$ cat src/rtl/fp_special_pkg.sv
// rtl/fp_special_pkg.sv - operand classes and canonical special-value constants
package fp_special_pkg;

  typedef enum logic [2:0] {
    FP_ZERO      = 3'd0,
    FP_SUBNORMAL = 3'd1,
    FP_NORMAL    = 3'd2,
    FP_INF       = 3'd3,
    FP_QNAN      = 3'd4,
    FP_SNAN      = 3'd5
  } fp_class_e;

  // Constants are built in a wide word; callers truncate to their own width.
  localparam int FP_MAX_W = 64;

  function automatic logic [FP_MAX_W-1:0] fp_canon_inf(input int exp_w, input int man_w);
    logic [FP_MAX_W-1:0] ones;
    ones = (FP_MAX_W'(1) << exp_w) - FP_MAX_W'(1);
    return ones << man_w;
  endfunction

  function automatic logic [FP_MAX_W-1:0] fp_canon_qnan(input int exp_w, input int man_w);
    logic [FP_MAX_W-1:0] v;
    v = fp_canon_inf(exp_w, man_w);
    v[man_w-1] = 1'b1;
    return v;
  endfunction

endpackage

$ cat src/rtl/fp_classify.sv
// rtl/fp_classify.sv - IEEE-754 operand classifier (sign-independent)
module fp_classify
  import fp_special_pkg::*;
#(
  parameter int EXP_W = 8,
  parameter int MAN_W = 23
) (
  input  logic [EXP_W+MAN_W-1:0] mag,
  output fp_class_e              cls
);

  logic [EXP_W-1:0] exp_f;
  logic [MAN_W-1:0] man_f;

  assign exp_f = mag[MAN_W +: EXP_W];
  assign man_f = mag[MAN_W-1:0];

  always_comb begin
    cls = FP_NORMAL;
    if (exp_f == '0) begin
      cls = (man_f == '0) ? FP_ZERO : FP_SUBNORMAL;
    end else if (&exp_f) begin
      if (man_f == '0)
        cls = FP_INF;
      else if (man_f[MAN_W-1])
        cls = FP_QNAN;
      else
        cls = FP_SNAN;
    end
  end

endmodule

$ cat src/rtl/fp_special_addsub_pipe.sv
// rtl/fp_special_addsub_pipe.sv - 2-stage special-case resolver for FP add/sub
// Optional sticky invalid flag enabled by defining FP_SPECIAL_FLAGS_EN.
module fp_special_addsub_pipe
  import fp_special_pkg::*;
#(
  parameter int EXP_W = 8,
  parameter int MAN_W = 23
) (
  input  logic                   clk,
  input  logic                   rst_n,
  input  logic                   in_valid,
  output logic                   in_ready,
  input  logic [EXP_W+MAN_W:0]   a,
  input  logic [EXP_W+MAN_W:0]   b,
  input  logic                   op,
  output logic                   out_valid,
  input  logic                   out_ready,
  output logic [EXP_W+MAN_W:0]   result,
  output logic                   is_special,
  output logic [2:0]             class_a,
`ifdef FP_SPECIAL_FLAGS_EN
  output logic                   flag_invalid,
  input  logic                   flag_clr,
`endif
  output logic [2:0]             class_b
);

  localparam int W = 1 + EXP_W + MAN_W;
  localparam logic [W-1:0] QNAN    = W'(fp_canon_qnan(EXP_W, MAN_W));
  localparam logic [W-2:0] INF_MAG = (W-1)'(fp_canon_inf(EXP_W, MAN_W));

  fp_class_e cls_a_in, cls_b_in;

  fp_classify #(.EXP_W(EXP_W), .MAN_W(MAN_W)) u_cls_a (.mag(a[W-2:0]), .cls(cls_a_in));
  fp_classify #(.EXP_W(EXP_W), .MAN_W(MAN_W)) u_cls_b (.mag(b[W-2:0]), .cls(cls_b_in));

  logic           s1_valid;
  fp_class_e      s1_cls_a, s1_cls_b;
  logic [W-1:0]   s1_a;
  logic [W-2:0]   s1_b_mag;
  logic           s1_sb;
  logic           s2_adv, in_fire;

  // Stage 2 frees up when empty or draining; stage 1 may then refill the same cycle.
  assign s2_adv   = !out_valid || out_ready;
  assign in_ready = !s1_valid || s2_adv;
  assign in_fire  = in_valid && in_ready;

  logic         a_nan, b_nan, a_inf, b_inf, a_zero, b_zero, sa;
  logic [W-1:0] res_d;
  logic         special_d;

  assign a_nan  = (s1_cls_a == FP_QNAN) || (s1_cls_a == FP_SNAN);
  assign b_nan  = (s1_cls_b == FP_QNAN) || (s1_cls_b == FP_SNAN);
  assign a_inf  = (s1_cls_a == FP_INF);
  assign b_inf  = (s1_cls_b == FP_INF);
  assign a_zero = (s1_cls_a == FP_ZERO);
  assign b_zero = (s1_cls_b == FP_ZERO);
  assign sa     = s1_a[W-1];

  // Precedence: NaN, then INF, then ZERO; two finite nonzero operands go to the main adder.
  always_comb begin
    res_d     = '0;
    special_d = 1'b1;
    if (a_nan || b_nan)
      res_d = QNAN;
    else if (a_inf && b_inf)
      res_d = (sa != s1_sb) ? QNAN : {sa, INF_MAG};
    else if (a_inf)
      res_d = {sa, INF_MAG};
    else if (b_inf)
      res_d = {s1_sb, INF_MAG};
    else if (a_zero && b_zero)
      res_d = {sa && s1_sb, {(W-1){1'b0}}};
    else if (a_zero)
      res_d = {s1_sb, s1_b_mag};
    else if (b_zero)
      res_d = s1_a;
    else
      special_d = 1'b0;
  end

  always_ff @(posedge clk or negedge rst_n) begin
    if (!rst_n) begin
      s1_valid   <= 1'b0;
      s1_cls_a   <= FP_ZERO;
      s1_cls_b   <= FP_ZERO;
      s1_a       <= '0;
      s1_b_mag   <= '0;
      s1_sb      <= 1'b0;
      out_valid  <= 1'b0;
      result     <= '0;
      is_special <= 1'b0;
      class_a    <= FP_ZERO;
      class_b    <= FP_ZERO;
    end else begin
      if (in_fire) begin
        s1_valid <= 1'b1;
        s1_cls_a <= cls_a_in;
        s1_cls_b <= cls_b_in;
        s1_a     <= a;
        s1_b_mag <= b[W-2:0];
        s1_sb    <= b[W-1] ^ op;
      end else if (s2_adv) begin
        s1_valid <= 1'b0;
      end
      if (s2_adv) begin
        out_valid <= s1_valid;
        if (s1_valid) begin
          result     <= res_d;
          is_special <= special_d;
          class_a    <= s1_cls_a;
          class_b    <= s1_cls_b;
        end
      end
    end
  end

`ifdef FP_SPECIAL_FLAGS_EN
  logic s2_invalid, invalid_d;

  assign invalid_d = (s1_cls_a == FP_SNAN) || (s1_cls_b == FP_SNAN) ||
                     (a_inf && b_inf && (sa != s1_sb));

  // The flag tracks delivered results only, so it is raised on the output transfer.
  always_ff @(posedge clk or negedge rst_n) begin
    if (!rst_n) begin
      s2_invalid   <= 1'b0;
      flag_invalid <= 1'b0;
    end else begin
      if (s2_adv && s1_valid)
        s2_invalid <= invalid_d;
      if (out_valid && out_ready && s2_invalid)
        flag_invalid <= 1'b1;
      else if (flag_clr)
        flag_invalid <= 1'b0;
    end
  end
`endif

endmodule

$ cat config.mk
export PLATFORM = asap7
export DESIGN_NAME = fp_special_addsub_pipe
export DESIGN_NICKNAME = d
export VERILOG_FILES = /design/src/rtl/fp_special_pkg.sv /design/src/rtl/fp_classify.sv /design/src/rtl/fp_special_addsub_pipe.sv
export SDC_FILE = /design/constraint.sdc
export NUM_CORES = 1
export LEC_CHECK = 0
export BUFFER_PORTS_ARGS = -buffer_cell BUFx3_ASAP7_75t_R
export CELL_PAD_IN_SITES_DETAIL_PLACEMENT = 0
export CELL_PAD_IN_SITES_GLOBAL_PLACEMENT = 2
export CORE_MARGIN = 1.5
export CORE_UTILIZATION = 42
export CORNER = BC
export CTS_CLUSTER_DIAMETER = 20
export DETAILED_ROUTE_END_ITERATION = 8
export PLACE_DENSITY_LB_ADDON = 0.25
export REMOVE_ABC_BUFFERS = 1
export SYNTH_ARGS = -nofsm -noshare
export SYNTH_HDL_FRONTEND = slang
export SYNTH_SLANG_ARGS = --single-unit
$ cat constraint.sdc
# times in ps, capacitances in fF
create_clock -name clk -period 585 [get_ports clk]
set_clock_uncertainty 15 [all_clocks]
set_input_delay 117 -clock clk [delete_from_list [all_inputs] [get_ports clk]]
set_output_delay 117 -clock clk [all_outputs]
set_load 2 [all_outputs]
==> results of run 1 <==
[cell usage after synthesis, drive strengths merged, types with 2 or more instances]
cell | count | share of area
DFFASRHQN | 111 | 0.55
AO21 | 69 | 0.079
NOR2 | 69 | 0.079
INV | 47 | 0.027
BUF | 33 | 0.035
OA22 | 24 | 0.046
OAI22 | 24 | 0.046
OR3 | 17 | 0.019
OA21 | 16 | 0.021
OR4 | 12 | 0.016
AOI22 | 10 | 0.019
NAND2 | 7 | 0.0087
OR5 | 5 | 0.0076
OA31 | 4 | 0.011
AND3 | 3 | 0.0034
AND4 | 3 | 0.0040
AO22 | 3 | 0.0053
AND2 | 2 | 0.0023
AND5 | 2 | 0.0030
NAND3 | 2 | 0.0042
OR2 | 2 | 0.0023
XOR2 | 2 | 0.0042
[layout make-up]
class | count | area (sq um) | area share
Timing Repair Buffer | 113 | 9.944 | 0.1064
Clock inverter | 2 | 0.1604 | 0.001716
Inverter | 47 | 2.056 | 0.02199
Tie cell | 111 | 4.855 | 0.05194
Sequential cell | 111 | 42.08 | 0.4502
Tap cell | 98 | 2.858 | 0.03057
Clock buffer | 13 | 1.531 | 0.01638
Multi-Input combinational cell | 281 | 29.99 | 0.3209
[per-stage QoR]
| stage | cells | hold WS (ps) |
|---|---|---|
| finish | 776 | 23.49 |
| global route | 776 | 24.68 |
| CTS | 776 | 23.77 |
| detailed placement | 761 | 23.54 |
| global placement | 761 | 23.47 |
| floorplan | 550 | 22.23 |
[power by group through the flow]
stage	Clock, mW	Sequential (mW)	Combinational [mW]
final	0.157	0.305	0.173
after global routing	0.167	0.308	0.183
after CTS	0.159	0.305	0.174
after detailed placement	0	0.312	0.174
after global placement	0	0.312	0.173
after floorplan	0	0.307	0.118
[worst paths after layout]
check                               end  slack (ps)
setup / recovery               in_ready         270
hold reg to reg              result[27]          23
hold / removal               result[27]          23
max in group asynchronous     result[9]         395
min in group asynchronous     out_valid          63
setup reg to reg           s1_b_mag[18]         304
[layer usage]
layer  track usage  vias to the layer above
M3          0.1504                      314
M5         0.02794                        0
M6               0                        0
M7               0                        -
M4         0.02160                       76
M1               -                     1927
M2          0.1712                     2915
[registers in the layout, indices dropped and copies added, names as in the netlist]
| register | cells |
|---|---|
| is_special | 1 |
| s1_sb | 1 |
| out_valid | 1 |
| s1_b_mag | 31 |
| class_b | 3 |
| s1_a | 32 |
| s1_cls_a | 3 |
| s1_valid | 1 |
| result | 32 |
| class_a | 3 |
| s1_cls_b | 3 |
[cells by family (layout without fill, tap and decap cells)]
logic type / after synthesis / count (layout) / share of synthesized area
AOI/OAI and AO/OA: 154 / 154 / 0.2336
and+or+nand+nor: 125 / 125 / 0.1523
DFF: 111 / 111 / 0.5473
buffers and inverters: 80 / 175 / 0.06201
xor gates and xnor gates: 2 / 2 / 0.004172
other: 1 / 111 / 0.0005689
==> metrics.cfg, run 1 <==
[global_routing]
grt_use_total=0.07573
grt_pass1_wl_um=2603
grt_max_degree=65
grt.overflow.total=0
grt_pass1_vias=4903

[cells_and_area]
diodes=0
num-fill-cells=958
final_core_util=0.5233
layout_commonest_cell=BUFx3
syn_to_final_growth_pct=21.58
postLayoutCellArea_sq_um=93.47
layout_common_cells=BUFx3, DFFASRHQNx1, TIEHIx1, AO21x1, NOR2x1
final_nets=743
layout-drive-gt1-share=0.2684

[sta]
final-setup-viol-count=0
drv_slew=0
rsz0062_at_grt=false
post-route-period-util=0.5390
hold_viol_final=0
fin_tns_setup_ps=0
relSlewSlack=0.3948
layout_setup_ws_ps=269.7
fmax_mhz=3171
layout_min_cycle_time_ps=315.3
worst_pin_slew_ps=193.7

[routing]
ant_nets=0
wl_um=1658
drt-initial-drc-count=118
drc=0
wl_m3_um=806
routed_via_density=6.742
vias=5232
dr_wl_m4_um=142
top_layer=M5
drt-m2-wl_um=623
avgRoutedWirePerCell_um=2.137
drtPass1Iterations=4

[setup_path]
crit_top_cell=BUFx3
reg2regPathDepth=4
worstPathRequired_ps=453
crit_start=out_ready
crit_chain=BUFx3, OR3x1, BUFx3
crit_family=buffers and inverters
cp_num_cells=3
rr_startpoint=s1_valid
cp.arrival_ps=183
crit_path_max_incr_delay_ps=31
critPathKind=in2out
crit_path_start_kind=input pin
cp-end-kind=primary output
crit_path_max_fanout=4
path_buf_inv=2
slowest_stage=OR3x1

[hold_path]
hold_path_startpoint=result[27]
whs_path_depth=1
hold_path.class=reg2reg

[pwr]
cellPowerDensity_nw_per_um2=6801
internal-power_mw=0.4237
p_leak_nw=40.77
p_seq_frac=0.480
p_comb_frac=0.272
ir_drop_mv=1.827
power_mw=0.6357
swShare=0.3334
clkPwrFrac=0.247
netSwitchingPower_mw=0.2120

[status]
status=finished, final reports clean

[placed_design]
gp_congestion=0.5545
dp_hpwl_um=1197
io_buffers=109
placed_cell_area_sq_um=91.78
pre_cts_ws_ps=257.0

[floorplan]
die_h_um=16.53
placementRows=49
ios=110
initial_core_util=0.4304
fp.coreArea_sq_um=178.6
die_area_sq_um=273.2
die_w_um=16.53

[synthesis]
synth_flop_cell=DFFASRHQNx1
ys_types=34
ys_warn_count=1
seq_area_frac_synth=0.5473
async_flop_share=1.000
synth_cells=473
synth.avg_cell_area_sq_um=0.1625
syn_area_sq_um=76.88
ys_seq_elements=111

[clock_network]
h-tree-depth=3
clock-sinks=111
cts_tree=done
ctsHoldBuffers=0
clockBufferDepth=2
insertion_delay_ps=50
root_buffer=BUFx4
clk_pin_slew_ps=23
cts_resized=0
postCtsSetupBuffers=0
cts_buffers=9

[run]
maxCapViolCount=0

No activity file was read; power rests on OpenSTA's default activity.
==> inputs of run 2 (changes only) <==
- CORE_UTILIZATION: 42 -> 39
- clock period: 585 -> 330 ps (I/O delays scaled with it)
==> run 2 against run 1 <==
Global-route usage decreased by 0.53 points. Utilization shrank 3.5 points. Via count about the same. Non-clock buffer count up 5. Power increased by 75%. Die area rose by 6.3%. Sequential power is 77% higher. Largest power group unchanged. Register-to-register slack got worse by 240 ps. Combinational power increased by 79%. Highest routed layer unchanged.
==> metrics.cfg, run 2 (synthesized netlist as in run 1, its figures left out) <==
[sta]
drv_slew=0  ; unchanged
post-route-period-util=0.7969
relSlewSlack=0.4806  ; was 0.3948
layout_min_cycle_time_ps=263.0
fmax_mhz=3803
fin_tns_setup_ps=0  ; unchanged
layout_setup_ws_ps=67.02  ; was 269.7 ps
rsz0062_at_grt=false  ; unchanged
worst_pin_slew_ps=166.2  ; was 193.7 ps
final-setup-viol-count=0  ; unchanged
hold_viol_final=0  ; unchanged

[global_routing]
grt_pass1_wl_um=2597  ; was 2603 um
grt_use_total=0.07044  ; was 0.07573
grt_util_m3=0.1360  ; was 0.1504
grt.m4_usage=0.02307  ; was 0.02160
grt_pass1_vias=4886  ; was 4903
m2_usage=0.1599  ; was 0.1712
gr-max-usage-layer=M2  ; unchanged
grt_max_degree=86  ; was 65
grt.overflow.total=0  ; unchanged

[clock_network]
insertion_delay_ps=50  ; about the same
cts_buffers=9  ; unchanged
clock-sinks=111  ; unchanged
clockBufferDepth=2  ; unchanged
root_buffer=BUFx4  ; unchanged
h-tree-depth=3  ; unchanged
cts_tree=done  ; unchanged
clk_pin_slew_ps=23  ; about the same
cts_resized=0  ; unchanged
ctsHoldBuffers=0  ; unchanged
postCtsSetupBuffers=0  ; unchanged

[cells_and_area]
layout-drive-gt1-share=0.2738  ; was 0.2684
largestRegisters=result: 32 flops, s1_a: 32 flops, s1_b_mag: 31 flops  ; unchanged
diodes=0  ; unchanged
syn_to_final_growth_pct=22.36  ; was 21.58%
final_nets=748  ; was 743
layout_common_cells=BUFx3, DFFASRHQNx1, TIEHIx1, AO21x1, NOR2x1  ; unchanged
layout_commonest_cell=BUFx3  ; unchanged

[floorplan]
placementRows=51  ; was 49
fp.coreArea_sq_um=192.6  ; was 178.6 sq um
initial_core_util=0.3992  ; was 0.4304
die_h_um=17.04  ; was 16.53 um
ios=110  ; unchanged
die_w_um=17.04  ; was 16.53 um
die_area_sq_um=290.4  ; was 273.2 sq um

[setup_path]
crit_start=s1_cls_a[2]  ; was out_ready
critPathKind=reg2reg  ; was in2out
rr_startpoint=s1_cls_a[2]  ; was s1_valid
worstPathRequired_ps=349  ; was 453 ps
crit_path_max_fanout=22  ; was 4
cp-end-kind=register  ; was primary output
crit_chain=AND3x1, AND2x2, OR4x2, OAI22x1  ; was BUFx3, OR3x1, BUFx3
crit_path_max_incr_delay_ps=66  ; was 31 ps
slowest_stage=OR4x2  ; was OR3x1
cp.arrival_ps=282  ; was 183 ps
crit_path_start_kind=register  ; was input pin

[hold_path]
hold_path_startpoint=out_ready  ; was result[27]
hold_path.class=in2reg  ; was reg2reg

[routing]
vias=5234  ; was 5232
ant_nets=0  ; unchanged
drc=0  ; unchanged
drtPass1Iterations=4  ; unchanged
wl_um=1668  ; was 1658 um
avgRoutedWirePerCell_um=2.125  ; was 2.137 um
routed_via_density=6.668  ; was 6.742
drt-initial-drc-count=97  ; was 118

[pwr]
swShare=0.3394  ; was 0.3334
clkPwrFrac=0.238  ; was 0.247
netSwitchingPower_mw=0.3785  ; was 0.2120 mW
internal-power_mw=0.7364  ; was 0.4237 mW
cellPowerDensity_nw_per_um2=11850  ; was 6801 nW/um^2
p_comb_frac=0.277  ; was 0.272
p_seq_frac=0.485  ; was 0.480
ir_drop_mv=3.044  ; was 1.827 mV
p_leak_nw=41.25  ; was 40.77 nW
power_mw=1.115  ; was 0.6357 mW

[placed_design]
io_buffers=109  ; unchanged
pre_cts_ws_ps=57.21  ; was 257.0 ps
dp_hpwl_um=1225  ; was 1197 um
gp_congestion=0.5536  ; was 0.5545

[run]
maxCapViolCount=0  ; unchanged

[status]
status=finished, final reports clean  ; unchanged

-- run 2: changes by cell type in the layout (fill, tap and decap cells not counted), sizes merged --
cell | before | now
BUF | 126 | 131
-- run 2: power by group through the flow --
stage                     logic (mW)  clock network (mW)  registers [mW]
after floorplan                0.210                   0           0.545
after global placement         0.308                   0           0.553
after detailed placement       0.311                   0           0.553
after CTS                      0.312               0.269           0.541
after global routing           0.325               0.283           0.546
final                          0.309               0.265           0.541
-- run 2: routing by layer --
metal	vias up	wire length (um)	share of wire
M6	0	0	0
M2	2906	637	0.38
M5	0	84	0.050
M3	316	795	0.48
M7	-	0	0
M4	75	150	0.090
M1	1937	-	-
-- run 2: final cells by class --
type                       count  area [sq um]
multi-input combinational    281         29.99
clock inverter                 2        0.1895
sequential                   111         42.08
timing repair buffer         118         10.56
tie                          111         4.855
inverter                      47         2.056
tap                          102         2.974
clock buffer                  13         1.371
fill                        1032         98.52
-- run 2: path summary, 6_finish.rpt --
| path | depth (start not counted) | slack (ps) | to |
|---|---|---|---|
| min reg2reg | 1 | 24 | is_special |
| max | 4 | 67 | result[7] |
| min | 2 | 7 | out_valid |
| max reg2reg | 4 | 67 | result[7] |
| max in group asynchronous | 2 | 235 | result[7] |
| min in group asynchronous | 2 | 13 | out_valid |
-- run 2: worst max-delay path: cells and delay by family (launching register included) --
family             cells  cell delay (ps)
and+or+nand+nor        3              133
DFF                    1               65
AOI/OAI and AO/OA      1               22
-- run 2: metrics by stage --
stage | instances | hold slack [ps] | area (sq um) | util
after floorplan | 550 | 22.23 | 78.98 | -
after global placement | 770 | 23.53 | 92.51 | 0.4804
after detailed placement | 770 | 23.78 | 92.51 | 0.4804
after CTS | 785 | 5.634 | 94.07 | 0.4885
after global routing | 785 | 4.661 | 94.07 | 0.4885
final | 785 | 7.369 | 94.07 | 0.4885
